## config.mk

```make
export PLATFORM = ihp-sg13g2
export DESIGN_NAME = scroll_ctrl_flat
export DESIGN_NICKNAME = d
export VERILOG_FILES = /design/src/rtl/scroll_ctrl_if.sv /design/src/rtl/scroll_ctrl.sv /design/src/flat_wrapper.sv
export SDC_FILE = /design/constraint.sdc
export NUM_CORES = 1
export LEC_CHECK = 0
export BUFFER_PORTS_ARGS = -buffer_cell sg13g2_buf_2
export CELL_PAD_IN_SITES_DETAIL_PLACEMENT = 1
export CELL_PAD_IN_SITES_GLOBAL_PLACEMENT = 1
export CORE_MARGIN = 20
export CORE_UTILIZATION = 50
export DETAILED_ROUTE_END_ITERATION = 8
export HOLD_SLACK_MARGIN = 0.15
export PLACE_DENSITY = 0.85
export SYNTH_ARGS = -nofsm -noshare
export SYNTH_HDL_FRONTEND = slang
export SYNTH_SLANG_ARGS = --single-unit
```

## constraint.sdc

```tcl
create_clock -name clk -period 3 [get_ports clk]
set_clock_uncertainty 0.2 [all_clocks]
set_input_delay 0.3 -clock clk [delete_from_list [all_inputs] [get_ports clk]]
set_output_delay 0.3 -clock clk [all_outputs]
set_load 0.01 [all_outputs]
```

## src/rtl/scroll_ctrl_if.sv

```systemverilog
// Purpose : bundles the scroll sequencer's control, lookup and window signals.
// Latency : none; this is wiring only.
// Backpress: none; the controls are level/pulse inputs and there is no handshake.
// Ports   : en/step/dir/restart (controls), rom_addr/rom_data (digit lookup),
//           window/valid/head (display side).
// Modports: master = the sequencer, slave = its environment (switches, lookup, display).
interface scroll_ctrl_if #(
    parameter int WIN_DIGITS = 4
);
    logic                      en;
    logic                      step;
    logic                      dir;
    logic                      restart;
    logic [3:0]                rom_addr;
    logic [3:0]                rom_data;
    logic [4*WIN_DIGITS-1:0]   window;
    logic                      valid;
    logic [3:0]                head;

    modport master (
        input  en, step, dir, restart, rom_data,
        output rom_addr, window, valid, head
    );

    modport slave (
        output en, step, dir, restart, rom_data,
        input  rom_addr, window, valid, head
    );
endinterface

```

## src/rtl/scroll_ctrl.sv

```systemverilog
// Purpose : scrolls a MSG_LEN-digit message through a WIN_DIGITS-wide window
//           by walking a combinational digit lookup, paced by a prescaler.
// Latency : rom_addr is combinational; window/valid/head update on the step edge.
// Backpress: none; en pauses scrolling, and step pulses are taken only while paused.
// Ports   : clk, rst_n (async active-low), bus (scroll_ctrl_if.master).
// Optional: define SCROLL_BOUNCE_EN to replace the dir input with an internal
//           ping-pong direction. The window then bounces between the message
//           ends and never wraps.
module scroll_ctrl #(
    parameter int TICK_DIV   = 50000000,
    parameter int WIN_DIGITS = 4,
    parameter int MSG_LEN    = 16
) (
    input  logic          clk,
    input  logic          rst_n,
    scroll_ctrl_if.master bus
);
    localparam int PW = $clog2(TICK_DIV);
    localparam logic [PW-1:0] PRESC_LAST = PW'(TICK_DIV - 1);
    localparam logic [3:0]    FILL_LAST  = 4'(WIN_DIGITS - 1);
    localparam logic [3:0]    IDX_LAST   = 4'(MSG_LEN - 1);
    localparam int            WW         = 4 * WIN_DIGITS;

    typedef enum logic [1:0] {
        FILL  = 2'd0,
        RUN   = 2'd1,
        PAUSE = 2'd2
    } state_t;

    state_t         state_q;
    logic [3:0]     fill_cnt_q;
    logic [PW-1:0]  presc_q;
    logic [WW-1:0]  window_q;
    logic           valid_q;
    logic [3:0]     head_q;

    logic           dir_eff;
    logic           can_step;
    logic           do_step;
    logic [4:0]     fwd_sum;
    logic [3:0]     fwd_addr;
    logic [3:0]     bwd_addr;
    logic [3:0]     head_inc;
    logic [3:0]     head_dec;
    logic [WW+3:0]  shl_ext;
    logic [WW+3:0]  shr_ext;

`ifdef SCROLL_BOUNCE_EN
    localparam logic [3:0] BOUNCE_TOP = 4'(MSG_LEN - WIN_DIGITS);
    logic bdir_q;
    assign dir_eff  = bdir_q;
    // A window covering the whole message has nowhere to move.
    assign can_step = (MSG_LEN != WIN_DIGITS);
`else
    assign dir_eff  = bus.dir;
    assign can_step = 1'b1;
`endif

    // Modulo-MSG_LEN index arithmetic uses explicit compares, so a
    // non-power-of-two message length also wraps correctly.
    assign fwd_sum  = {1'b0, head_q} + 5'(WIN_DIGITS);
    assign fwd_addr = (fwd_sum >= 5'(MSG_LEN)) ? 4'(fwd_sum - 5'(MSG_LEN)) : fwd_sum[3:0];
    assign bwd_addr = (head_q == 4'd0) ? IDX_LAST : head_q - 4'd1;
    assign head_inc = (head_q == IDX_LAST) ? 4'd0 : head_q + 4'd1;
    assign head_dec = bwd_addr;

    // Widened copies let the same slices serve both shift directions for any
    // WIN_DIGITS, including a single-digit window.
    assign shl_ext = {window_q, bus.rom_data};
    assign shr_ext = {bus.rom_data, window_q};

    // Outside FILL, rom_addr always points at the digit the next step will
    // consume. A step's data is therefore already present on its edge.
    assign bus.rom_addr = (state_q == FILL) ? fill_cnt_q
                        : (dir_eff ? bwd_addr : fwd_addr);

    // In RUN, a falling en takes priority over a due tick, and the prescaler
    // holds its value. A step pulse coinciding with en=1 in PAUSE is dropped.
    assign do_step = can_step && !bus.restart &&
                     (((state_q == RUN)   && bus.en && (presc_q == PRESC_LAST)) ||
                      ((state_q == PAUSE) && !bus.en && bus.step));

    assign bus.window = window_q;
    assign bus.valid  = valid_q;
    assign bus.head   = head_q;

    always_ff @(posedge clk or negedge rst_n) begin
        if (!rst_n) begin
            state_q    <= FILL;
            fill_cnt_q <= 4'd0;
            presc_q    <= '0;
            window_q   <= '0;
            valid_q    <= 1'b0;
            head_q     <= 4'd0;
`ifdef SCROLL_BOUNCE_EN
            bdir_q     <= 1'b0;
`endif
        end else if (bus.restart) begin
            // The window is left as is; the refill overwrites every digit.
            state_q    <= FILL;
            fill_cnt_q <= 4'd0;
            presc_q    <= '0;
            valid_q    <= 1'b0;
            head_q     <= 4'd0;
`ifdef SCROLL_BOUNCE_EN
            bdir_q     <= 1'b0;
`endif
        end else begin
            case (state_q)
                FILL: begin
                    window_q   <= shl_ext[WW-1:0];
                    fill_cnt_q <= fill_cnt_q + 4'd1;
                    if (fill_cnt_q == FILL_LAST) begin
                        valid_q <= 1'b1;
                        state_q <= bus.en ? RUN : PAUSE;
                    end
                end
                RUN: begin
                    if (!bus.en) begin
                        state_q <= PAUSE;
                    end else if (presc_q == PRESC_LAST) begin
                        presc_q <= '0;
                    end else begin
                        presc_q <= presc_q + PW'(1);
                    end
                end
                PAUSE: begin
                    if (bus.en) begin
                        state_q <= RUN;
                    end
                end
                default: state_q <= FILL;
            endcase

            if (do_step) begin
                if (!dir_eff) begin
                    window_q <= shl_ext[WW-1:0];
                    head_q   <= head_inc;
`ifdef SCROLL_BOUNCE_EN
                    if (head_inc == BOUNCE_TOP) begin
                        bdir_q <= 1'b1;
                    end
`endif
                end else begin
                    window_q <= shr_ext[WW+3:4];
                    head_q   <= head_dec;
`ifdef SCROLL_BOUNCE_EN
                    if (head_dec == 4'd0) begin
                        bdir_q <= 1'b0;
                    end
`endif
                end
            end
        end
    end
endmodule

```

## src/flat_wrapper.sv

```systemverilog
// flat-port wrapper written by rule: the top's interface ports become plain ports
module scroll_ctrl_flat 
#(
    parameter int TICK_DIV   = 50000000,
    parameter int WIN_DIGITS = 4,
    parameter int MSG_LEN    = 16
)
  (clk, rst_n, bus_en, bus_step, bus_dir, bus_restart, bus_rom_data, bus_rom_addr, bus_window, bus_valid, bus_head);
  scroll_ctrl_if #(.WIN_DIGITS(WIN_DIGITS)) bus_i ();
  input  logic clk;
  input  logic rst_n;
  input wire logic [$bits(bus_i.en)-1:0] bus_en;
  input wire logic [$bits(bus_i.step)-1:0] bus_step;
  input wire logic [$bits(bus_i.dir)-1:0] bus_dir;
  input wire logic [$bits(bus_i.restart)-1:0] bus_restart;
  input wire logic [$bits(bus_i.rom_data)-1:0] bus_rom_data;
  output wire logic [$bits(bus_i.rom_addr)-1:0] bus_rom_addr;
  output wire logic [$bits(bus_i.window)-1:0] bus_window;
  output wire logic [$bits(bus_i.valid)-1:0] bus_valid;
  output wire logic [$bits(bus_i.head)-1:0] bus_head;
  assign bus_i.en = bus_en;
  assign bus_i.step = bus_step;
  assign bus_i.dir = bus_dir;
  assign bus_i.restart = bus_restart;
  assign bus_i.rom_data = bus_rom_data;
  assign bus_rom_addr = bus_i.rom_addr;
  assign bus_window = bus_i.window;
  assign bus_valid = bus_i.valid;
  assign bus_head = bus_i.head;
  scroll_ctrl #(.TICK_DIV(TICK_DIV), .WIN_DIGITS(WIN_DIGITS), .MSG_LEN(MSG_LEN)) u_core (.clk(clk), .rst_n(rst_n), .bus(bus_i));
endmodule
```

* After elaboration in Yosys (flattened, before gate mapping)
Index checks and enable logic that the tools add are counted.
** Storage, ports and cells
- Bits in latches :: 0
- Input port bits :: 10
- RAM bits :: 0
- ROM bits :: 0
- Flip-flop bits (word level) :: 53
- Output and inout port bits :: 25
- Word-level logic and storage cells :: 68
- Memories kept :: 0
** Cells by class
- Add/sub/neg operators :: 6
- Mux-type cells :: 26
- Shift operators :: 0
- Div/mod/pow operators :: 0
- Bitwise operators :: 1
- Reductions and logical operators :: 20
- Equal/unequal tests :: 8
- $mul :: 0
- Magnitude comparators :: 1
** Operator list (count)
- 2-to-1 mux 26 bit :: 4
- 2-to-1 mux 16 bit :: 3
- 2-to-1 mux 4 bit :: 10
- adder 26 x 1 -> 26 bit, second input constant :: 1
- == test 26 bit, second input constant :: 1
- nonzero test 2 bit :: 6
- 2-to-1 mux 2 bit :: 5
- inequality test 3 bit, second input constant :: 3
- adder 4 x 1 -> 4 bit, second input constant :: 2
- subtractor 4 x 1 -> 4 bit, second input constant :: 2
- case mux 2 bit (3 select lines) :: 1
- AND reduction 2 bit :: 3
- adder 4 x 3 -> 5 bit, second input constant :: 1
- >= comparator 5 bit, second input constant :: 1
- logical AND 1 bit :: 5
- == test 4 x 2 -> 1 bit, second input constant :: 1
- == test 4 bit, second input constant :: 1
- logical NOT 4 bit :: 1
- 2-to-1 mux 1 bit :: 3
- AND reduction 3 bit :: 1
- == test 2 x 1 -> 1 bit, second input constant :: 1
- == test 2 bit, second input constant :: 1
- logical NOT 1 bit :: 2
- logical NOT 2 bit :: 1
- other kinds (2) :: 2

* Longest topological paths before layout
Gate-level depths: netlist (run 1).
- Depth after elaboration :: 7
- Depth in mapped cells :: 10
- Mapped depth without buffers :: 5

* Least setup slack after synthesis (run 1)
Ideal clock, no wire load.
- Kind :: in2reg
- From :: in bus_en
- To :: reg u_core.window_q[10] (netlist: u_core.bus.window[10])
- Library setup time :: 0.117 ns
- Data arrival time :: 1.308 ns
- Required time :: 2.683 ns
- Path buffers :: 4
- Stages on the path :: 9
- Setup slack :: 1.375 ns
- Cells stage by stage :: nand3b_1 > buf_4 > or3_1 > buf_4 > or4_1 > buf_4 > buf_8 > a221oi_1 > a21o_1
** Between the ends
- Cells in the longest elaborated chain, start to end :: 7
- Elaborated cells between the ends (all ways) :: 10
- Those cells by class :: mux: 1; reduce/logical: 9
** Ends and longest elaborated chain
- start: declaration :: RTL line flat_wrapper.sv:12 : input wire logic [$bits(bus_i.en)-1:0] bus_en;
- logical NOT 1 bit :: RTL line scroll_ctrl.sv:81 : ((state_q == PAUSE) && !bus.en && bus.step));
- logical AND 1 bit (2 in series) :: RTL line scroll_ctrl.sv:81
- logical OR 1 bit (*) :: RTL line scroll_ctrl.sv:80 : (((state_q == RUN) && bus.en && (presc_q == PRESC_LAST)) ||
- logical AND 1 bit (*) :: RTL line scroll_ctrl.sv:79 : assign do_step = can_step && !bus.restart &&
- nonzero test 2 bit (no source line)
- AND reduction 2 bit (no source line)
- end signal: assignment :: RTL line scroll_ctrl.sv:111 : window_q <= shl_ext[WW-1:0];
- end signal: assignment :: RTL line scroll_ctrl.sv:137 : window_q <= shl_ext[WW-1:0];
- end signal: assignment :: RTL line scroll_ctrl.sv:145 : window_q <= shr_ext[WW+3:4];
- end: declaration :: RTL line scroll_ctrl.sv:33 : logic [WW-1:0] window_q;
Every way passes the cells marked *; elsewhere a longest branch is shown, timed or not.
A chain may end at the register's enable or synchronous reset.

* Worst setup path after layout (run 1)
- From :: reg u_core.presc_q[13]
- To :: reg u_core.window_q[10] (netlist: u_core.bus.window[10])
** Between the ends
- Cells in the longest elaborated chain, start to end :: 6
- Elaborated cells between the ends (all ways) :: 7
- Those cells by class :: eq/ne: 1; mux: 1; reduce/logical: 5
** Ends and longest elaborated chain
- start: declaration :: RTL line scroll_ctrl.sv:32 : logic [PW-1:0] presc_q;
- start signal: assignment :: RTL line scroll_ctrl.sv:124 : presc_q <= presc_q + PW'(1);
- == test 26 bit (*) :: RTL line scroll_ctrl.sv:80
- logical AND 1 bit (*) :: RTL line scroll_ctrl.sv:80
- logical OR 1 bit (*) :: RTL line scroll_ctrl.sv:80
- logical AND 1 bit (*) :: RTL line scroll_ctrl.sv:79
- nonzero test 2 bit (no source line)
- AND reduction 2 bit (no source line)
Marked as above.

==> results of run 1 <==
## worst paths after layout
| kind | from | end |
|---|---|---|
| hold reg to reg | u_core.presc_q[15] | u_core.presc_q[15] |
| hold / removal | u_core.presc_q[15] | u_core.presc_q[15] |
| max in group asynchronous | rst_n | u_core.presc_q[9] |
| min in group asynchronous | rst_n | u_core.bus.head[2] |
| setup / recovery | u_core.presc_q[13] | u_core.bus.window[10] |
| setup reg to reg | u_core.presc_q[13] | u_core.bus.window[10] |
## cell usage after synthesis (8+ instances only)
cell      count
nand4_1      18
xnor2_1      10
nand3_1      20
inv_1        18
o21ai_1      18
buf_1        31
a221oi_1      8
dfrbpq_1     53
or4_1         8
nand3b_1     15
nand2_1      15
a21oi_1      14
nor3_1       26
a21o_1       16
and3_1       17
a22oi_1      18
xor2_1        8
nor2_1       54
buf_2         9
## metal layers
layer,share of wire [%],vias up
Metal2,54,1523
Metal4,2.8,2
Metal5,0.21,-
Metal3,43,80
Metal1,-,1624
## worst max-delay path, cell delays in order (launching register included)
cell	delay, ns
dfrbpq_1	0.21
nand4_1	0.36
or4_1	0.37
or4_1	0.31
buf_1	0.15
buf_1	0.15
a221oi_1	0.20
a21o_1	0.14
## state kept, by name, summed over array words and instances (netlist names)
| name | flops |
|---|---|
| u_core.bus.window | 16 |
| u_core.bus.head | 4 |
| u_core.bus.valid | 1 |
| u_core.presc_q | 26 |
| u_core.state_q | 2 |
| u_core.fill_cnt_q | 4 |
## cell families (layout without fill, tap and decap cells)
logic type	count (synthesis)	in the layout
flops	53	53
xor+xnor	18	18
mux	3	3
simple gates	206	206
compound gates	74	74
buf+inv	63	116
## what timing repair did
action,CTS,global route
hold endpoints to repair,18,0
hold buffers,11,0
setup buffers,0,0
## report_power, final
group	switching (mW)	internal [mW]
Combinational	0.0950	0.0893
Sequential	0.0343	1.02
Clock	0.158	0.114
Total	0.287	1.22
## stage by stage
stage	total power [mW]	worst slack (ns)	instance area, um^2
CTS	1.52	0.815	6750
global placement	1.23	0.946	6420
finish	1.51	0.795	6750
detailed placement	1.24	0.841	6420
global route	1.56	0.674	6750
floorplan	1.15	1.37	6200
## layout make-up
cell class / instances / share of cell area [%]
Clock buffer: 9 / 1.94
Clock inverter: 3 / 0.242
Inverter: 18 / 1.45
Multi-Input combinational cell: 301 / 46.2
Sequential cell: 53 / 38.5
Timing Repair Buffer: 86 / 11.6
==> impl_metrics.json, run 1 <==
{
  "status": "finished, final reports clean",
  "viasPerCell": 6.87,
  "crit_type": "reg -> reg",
  "yosysWarnings": 1,
  "wl_metal3_um": 5590,
  "final-seq-area_um2": 2600,
  "maxSlewViolCount": 0,
  "syn_to_final_growth_pct": 8.77,
  "clk_latency_ns": 0.23,
  "min_path_cells": 2,
  "grt_use_metal4_pct": 0,
  "n_antenna_cell": 0,
  "drt_iter0_drc": 172,
  "gr-usage-metal2_pct": 20.8,
  "finalNonFillerCells": 470,
  "gr-total-overflow": 0,
  "clk_path_buf_depth": 2,
  "synth_compound_area_share_pct": 13.0,
  "ys_seq_area_share_pct": 41.9,
  "synth_cells": 417,
  "core_um2": 11700,
  "synth_area_um2": 6200,
  "cp-end-kind": "flop",
  "synth_mux_area_share_pct": 0.878,
  "clk_pin_slew_ns": 0.05,
  "die_area_um2": 22900,
  "grt_pass1_vias": 3337,
  "cts_resized": 0,
  "hold_slack_ns": 0.149,
  "drv_fanout": 0,
  "yosysUniqueCellTypes": 31,
  "multi_input_area_um2": 3120,
  "fin_crit_sh_pct": 73.5,
  "cts_tree": "built",
  "cts_root_buf": "buf_4",
  "wl_metal2_um": 7150,
  "final_common_cell": "nor2_1",
  "drcViolationCount": 0,
  "fin_setup_tns_ns": 0,
  "rows": 28,
  "antenna_found_initial": 0,
  "grt_max_degree": 9,
  "power_per_cell_area_nw_per_um2": 224,
  "grt_util_metal3_pct": 11.7,
  "max_slew_margin_pct": 79.9,
  "numCtsBuffers": 9,
  "clkSinkCount": 53,
  "wirelength_um": 13100,
  "h-tree-depth": 3,
  "post_drt_wl_per_cell_um": 28.0,
  "grt_pass1_wl_um": 21500,
  "hold_path.class": "reg -> reg",
  "crit_path_max_fanout": 8,
  "p_leak_nw": 291,
  "rsz0062_at_grt": "false",
  "fp.dieW_um": 151,
  "synth.largest_area_cell": "dfrbpq_1",
  "numPortBuffers": 34,
  "synth_xor_area_share_pct": 4.21,
  "fill_cells": 817,
  "worstPathArrival_ns": 2.12,
  "fmax_mhz": 454,
  "dr_wl_metal4_um": 367,
  "worstMarginPinSlew_ns": 0.503,
  "final_hold_viol_count": 0,
  "yosys.area_share.simple_pct": 32.2,
  "ir_drop_uv": 2290,
  "setup_viol": 0,
  "ys_ff_latch": 53,
  "place.gp.congestion": 0.499,
  "synth_comb_area_leader": "simple AND/OR/NAND/NOR gates",
  "drive_gt1_share_pct": 9.57,
  "via_count": 3229,
  "firstDrtPassIters": 4,
  "synth_top_cells_by_area": "dfrbpq_1 42%, nor2_1 6.3%, nor3_1 3.8%",
  "ant_nets": 0,
  "nWellTaps": 0,
  "cap_violations": 0,
  "r2r_setup_slack_ns": 0.79,
  "reg2reg_depth": 7,
  "grt_use_total_pct": 7.84,
  "grt-busiest-layer": "Metal2",
  "syn-num-nets": 427,
  "required_ns": 2.92,
  "io-pin-count": 35,
  "nets": 479,
  "synth_flop_cell": "dfrbpq_1",
  "synth_top_area_share_pct": 41.9,
  "post-route-util_pct": 57.5,
  "dieHeight_um": 151,
  "crit_path_start_kind": "flop",
  "dp.cells": 447,
  "layout_common_cells": "54 x nor2_1, 53 x dfrbpq_1, 41 x buf_1",
  "avgSynthCellArea_um2": 14.9,
  "start_util_pct": 52.9,
  "post-route-min-period_ns": 2.21,
  "hpwlAfterDp_um": 9810
}
Note: power is estimated with default switching activity, not from simulation.
==> inputs of run 2 (changes only) <==
--- a/config.mk
+++ b/config.mk
@@ -9,10 +9,10 @@
 export CELL_PAD_IN_SITES_DETAIL_PLACEMENT = 1
 export CELL_PAD_IN_SITES_GLOBAL_PLACEMENT = 1
 export CORE_MARGIN = 20
-export CORE_UTILIZATION = 50
+export CORE_UTILIZATION = 43
 export DETAILED_ROUTE_END_ITERATION = 8
 export HOLD_SLACK_MARGIN = 0.15
-export PLACE_DENSITY = 0.85
+export PLACE_DENSITY = 0.77
 export SYNTH_ARGS = -nofsm -noshare
 export SYNTH_HDL_FRONTEND = slang
 export SYNTH_SLANG_ARGS = --single-unit
==> constraint.sdc (replaced) <==
create_clock -name clk -period 1.9 [get_ports clk]
set_clock_uncertainty 0.2 [all_clocks]
set_input_delay 0.19 -clock clk [delete_from_list [all_inputs] [get_ports clk]]
set_output_delay 0.19 -clock clk [all_outputs]
set_load 0.01 [all_outputs]
==> impl_metrics.json, run 2 (same netlist as run 1, synthesis figures left out) <==
{
  "cts_root_buf": "buf_4",
  "core_um2": 14000,
  "worst-path-buf-inv": 2,
  "worstMarginPinSlew_ns": 0.371,
  "rr_startpoint": "u_core.presc_q[14]",
  "die_area_um2": 25600,
  "firstDrtPassIters": 4,
  "path_delay_family": "simple AND/OR/NAND/NOR gates",
  "clk_pin_slew_ns": 0.05,
  "p_switching_mw": 0.450,
  "drcViolationCount": 0,
  "crit_chain": "nand4_1 -> or4_1 -> or4_1 -> buf_2 -> buf_1 -> a22oi_1 -> a21o_1",
  "gr-total-overflow": 0,
  "max_slew_margin_pct": 85.2,
  "ant_nets": 0,
  "comb_power_share_pct": 11.9,
  "total_power_mw": 2.38,
  "numPortBuffers": 34,
  "p_leak_nw": 428,
  "clk_latency_ns": 0.23,
  "dieHeight_um": 160,
  "fp.dieW_um": 160,
  "layout_common_cells": "54 x nor2_1, 53 x dfrbpq_1, 49 x buf_1",
  "fin_setup_tns_ns": 0,
  "cts_setup_buffers": 0,
  "io-pin-count": 35,
  "clkSinkCount": 53,
  "status": "finished, final reports clean",
  "power.share.sequential_pct": 69.9,
  "setup_viol": 0,
  "whs_endpoint": "u_core.fill_cnt_q[1]",
  "syn_to_final_growth_pct": 10.6,
  "r2r_setup_slack_ns": 0.09,
  "reg2reg_depth": 7,
  "crit_type": "reg -> reg",
  "internal_power_mw": 1.93,
  "final_common_cell": "nor2_1",
  "start_util_pct": 44.3,
  "grt_use_total_pct": 7.06,
  "grt_max_degree": 9,
  "p_sw_share_pct": 18.9,
  "fmax_mhz": 551,
  "setup_ws_ns": 0.0858,
  "post_drt_wl_per_cell_um": 26.8,
  "fin_crit_sh_pct": 95.5,
  "largest_register_ffs": 26,
  "required_ns": 1.81,
  "power_per_cell_area_nw_per_um2": 347,
  "viasPerCell": 6.60,
  "slowest_stage": "or4_1",
  "ir_drop_uv": 4340,
  "hp-start": "u_core.fill_cnt_q[1]",
  "crit_path_max_fanout": 8,
  "pwr-share-clk_pct": 18.2,
  "pre_cts_ws_ns": 0.130,
  "antenna_found_initial": 0,
  "min_path_cells": 2,
  "wirelength_um": 13000,
  "rsz0062_at_grt": "true",
  "n_antenna_cell": 0,
  "clk_path_buf_depth": 2,
  "numCtsBuffers": 9,
  "cts_tree": "built",
  "final_hold_viol_count": 0,
  "nWellTaps": 0,
  "via_count": 3195,
  "crit_path_start_kind": "flop",
  "grt_pass1_vias": 3415,
  "drive_gt1_share_pct": 10.7,
  "maxSlewViolCount": 0,
  "largest-register": "u_core.presc_q",
  "drv_fanout": 0,
  "rows": 31,
  "post-route-min-period_ns": 1.81,
  "place.gp.congestion": 0.485,
  "drt_iter0_drc": 198,
  "slowest_delay_ns": 0.33,
  "nets": 493,
  "r2r-end": "u_core.bus.window[3]",
  "hold_path.class": "reg -> reg",
  "cp-end-kind": "flop",
  "grt_pass1_wl_um": 21700,
  "hpwlAfterDp_um": 9760,
  "cap_violations": 0,
  "worstPathArrival_ns": 1.73,
  "h-tree-depth": 3,
  "critical_path.most_common_cell": "or4_1"
}
==> run 2: changes by cell type in the layout (fill, tap and decap cells not counted) <==
cell,change
buf_1,+8
or4_2,+1
or4_1,-1
buf_2,+6
==> run 2: worst max path at each step <==
stage | start | end | slack [ns] | depth (start not counted)
2_1_floorplan | u_core.presc_q[13] | u_core.bus.window[10] | 0.28 | 9
3_5_place_dp | u_core.presc_q[4] | u_core.bus.window[0] | 0.13 | 7
6_report | u_core.presc_q[14] | u_core.bus.window[3] | 0.09 | 7
3_3_place_gp | u_core.presc_q[4] | u_core.bus.window[0] | 0.16 | 7
5_1_grt | u_core.presc_q[14] | u_core.bus.window[0] | -0.0007 | 7
4_1_cts | bus_en | u_core.bus.window[0] | 0.08 | 9
==> run 2: what timing repair did <==
item,CTS,global route
resized for setup,0,1
hold buffers,11,0
hold endpoints to repair,25,0
setup endpoints to repair,0,4
==> run 2: per-stage QoR <==
step	utilization [%]	hold slack, ns	cells	area (um^2)
floorplan	-	0.0459	417	6200
global placement	46.7	0.0766	461	6530
CTS	49.0	0.151	484	6860
finish	49.0	0.146	484	6860
detailed placement	46.7	0.0799	461	6530
global route	49.0	0.168	484	6860
==> run 2: power groups by stage <==
stage / combinational (mW) / sequential [mW] / clock, mW
after floorplan: 0.145 / 1.68 / 0
after global placement: 0.265 / 1.68 / 0
after detailed placement: 0.272 / 1.68 / 0
after CTS: 0.288 / 1.66 / 0.450
after global routing: 0.316 / 1.67 / 0.486
final: 0.283 / 1.66 / 0.433
==> run 2: cell type report <==
type | instances | area (um^2)
fillers | 991 | 7140
multi-input cells | 301 | 3120
flip-flops and latches | 53 | 2600
repair buffers | 100 | 898
clock buffers | 9 | 131
inverters | 18 | 98.0
clock inverters | 3 | 16.3
==> run 2: worst reg2reg max path, stage by stage, from the launching register on <==
cell,delay (ns)
dfrbpq_1,0.23
nand4_1,0.20
or4_1,0.33
or4_1,0.25
buf_2,0.13
buf_1,0.13
a22oi_1,0.11
a21o_1,0.12
==> run 2: layer usage <==
metal   track usage (%)  vias to the layer above  wire length, um
Metal1                -                     1647                -
Metal2             18.6                     1474             7050
Metal3             10.5                       74             5500
Metal4           0.0353                        0              414
Metal5                0                        -                0
==> inputs of run 3 (changes only) <==
--- a/config.mk
+++ b/config.mk
@@ -5,7 +5,7 @@
 export SDC_FILE = /design/constraint.sdc
 export NUM_CORES = 1
 export LEC_CHECK = 0
-export BUFFER_PORTS_ARGS = -buffer_cell sg13g2_buf_2
+export BUFFER_PORTS_ARGS = -buffer_cell sg13g2_buf_1
 export CELL_PAD_IN_SITES_DETAIL_PLACEMENT = 1
 export CELL_PAD_IN_SITES_GLOBAL_PLACEMENT = 1
 export CORE_MARGIN = 20
==> impl_metrics.json, run 3 (same netlist as run 1, synthesis figures left out) <==
{
  "cp-end-kind": "flop",
  "final_hold_viol_count": 0,
  "core_um2": 14000,
  "io-pin-count": 35,
  "antenna_found_initial": 0,
  "fp.dieW_um": 160,
  "nets": 491,
  "grt_use_total_pct": 7.15,
  "fin_setup_tns_ns": 0,
  "firstDrtPassIters": 4,
  "timing.critical_path.to": "u_core.bus.window[12]",
  "maxSlewViolCount": 0,
  "place.gp.congestion": 0.483,
  "setup_viol": 0,
  "reg2reg_depth": 7,
  "final-seq-area_um2": 2600,
  "setup_ws_ns": 0.0897,
  "clk_latency_ns": 0.24,
  "power_per_cell_area_nw_per_um2": 348,
  "start_util_pct": 44.3,
  "crit_path_start_kind": "input port",
  "syn_to_final_growth_pct": 9.48,
  "hpwlAfterDp_um": 10000,
  "r2r-end": "u_core.bus.window[12]",
  "cts_tree": "built",
  "crit_path_max_fanout": 8,
  "drive_gt1_share_pct": 4.15,
  "largest_register_ffs": 26,
  "layout_common_cells": "80 x buf_1, 54 x nor2_1, 53 x dfrbpq_1",
  "max_slew_margin_pct": 83.0,
  "post_drt_wl_per_cell_um": 27.6,
  "crit_type": "in -> reg",
  "drv_fanout": 0,
  "fmax_mhz": 552,
  "gr-total-overflow": 0,
  "post-route-util_pct": 48.5,
  "cts_root_buf": "buf_4",
  "fin_crit_sh_pct": 95.3,
  "grt_max_degree": 9,
  "status": "finished, final reports clean",
  "hold_path.class": "reg -> reg",
  "nWellTaps": 0,
  "cp-startpoint": "bus_en",
  "clk_pin_slew_ns": 0.05,
  "rr_startpoint": "u_core.presc_q[6]",
  "hp-start": "u_core.presc_q[21]",
  "largest-register": "u_core.presc_q",
  "viasPerCell": 6.70,
  "fill_cells": 1000,
  "total_power_mw": 2.36,
  "clk_path_buf_depth": 2,
  "p_leak_nw": 428,
  "h-tree-depth": 3,
  "grt_pass1_vias": 3353,
  "die_area_um2": 25600,
  "drcViolationCount": 0,
  "n_antenna_cell": 0,
  "pre_cts_ws_ns": 0.103,
  "ir_drop_uv": 3170,
  "grt_pass1_wl_um": 21700,
  "dr_wl_metal4_um": 306,
  "numPortBuffers": 34,
  "clkSinkCount": 53,
  "wl_metal3_um": 5550,
  "final_common_cell": "buf_1",
  "r2r_setup_slack_ns": 0.12,
  "post-route-min-period_ns": 1.81,
  "worstPathArrival_ns": 1.74,
  "dieHeight_um": 160,
  "multi_input_area_um2": 3130,
  "wl_metal2_um": 7430,
  "wirelength_um": 13300,
  "drt_iter0_drc": 188,
  "cap_violations": 0,
  "worstMarginPinSlew_ns": 0.427,
  "numCtsBuffers": 9,
  "rows": 31,
  "ant_nets": 0,
  "via_count": 3229,
  "required_ns": 1.83
}
==> run 3: repair_timing <==
item / 4_1_cts / 5_1_grt
hold buffers: 10 / 0
setup buffers: 0 / 3
hold endpoints to repair: 19 / 0
gates resized for setup: 0 / 3
setup endpoints to repair: 0 / 16
==> run 3: through the flow <==
stage	std cells	hold slack, ns	cell area [um^2]
6_report	482	0.147	6790
5_1_grt	482	0.166	6790
4_1_cts	479	0.150	6760
3_5_place_dp	457	0.109	6450
3_3_place_gp	457	0.0752	6450
2_1_floorplan	417	0.0459	6200
==> run 3: final cells by class <==
type | count | share of cell area [%]
clock inverter | 3 | 0.240
inverter | 18 | 1.44
clock buffer | 9 | 1.92
timing repair buffer | 98 | 12.1
sequential | 53 | 38.2
multi-input combinational | 301 | 46.1
==> run 3: report_power, final <==
part	switching, mW	internal [mW]	total, mW
Combinational	0.144	0.125	0.269
Clock	0.253	0.180	0.434
Sequential	0.0525	1.61	1.66
==> run 3: how the worst min path moves through the flow <==
stage | end | depth (start not counted) | slack (ns)
finish | u_core.presc_q[21] | 2 | 0.15
global route | u_core.presc_q[6] | 2 | 0.17
CTS | u_core.presc_q[21] | 2 | 0.15
detailed placement | u_core.bus.valid | 2 | 0.11
global placement | u_core.bus.valid | 2 | 0.08
floorplan | u_core.state_q[1] | 1 | 0.05
==> run 3: worst max-delay path, stage by stage <==
cell and delay (ns):
dlygate4sd3_1 0.34, buf_1 0.10, nand3b_1 0.16, or3_1 0.20, or4_1 0.24, buf_1 0.15, buf_1 0.12, a22oi_1 0.10
a21o_1 0.13
==> run 3: metal layers <==
metal / share of wire, % / global-route usage [%] / up-vias
Metal5: 0 / 0 / -
Metal4: 2.3 / 0.0353 / 0
Metal3: 42 / 10.3 / 59
Metal2: 56 / 19.3 / 1522
Metal1: - / - / 1648
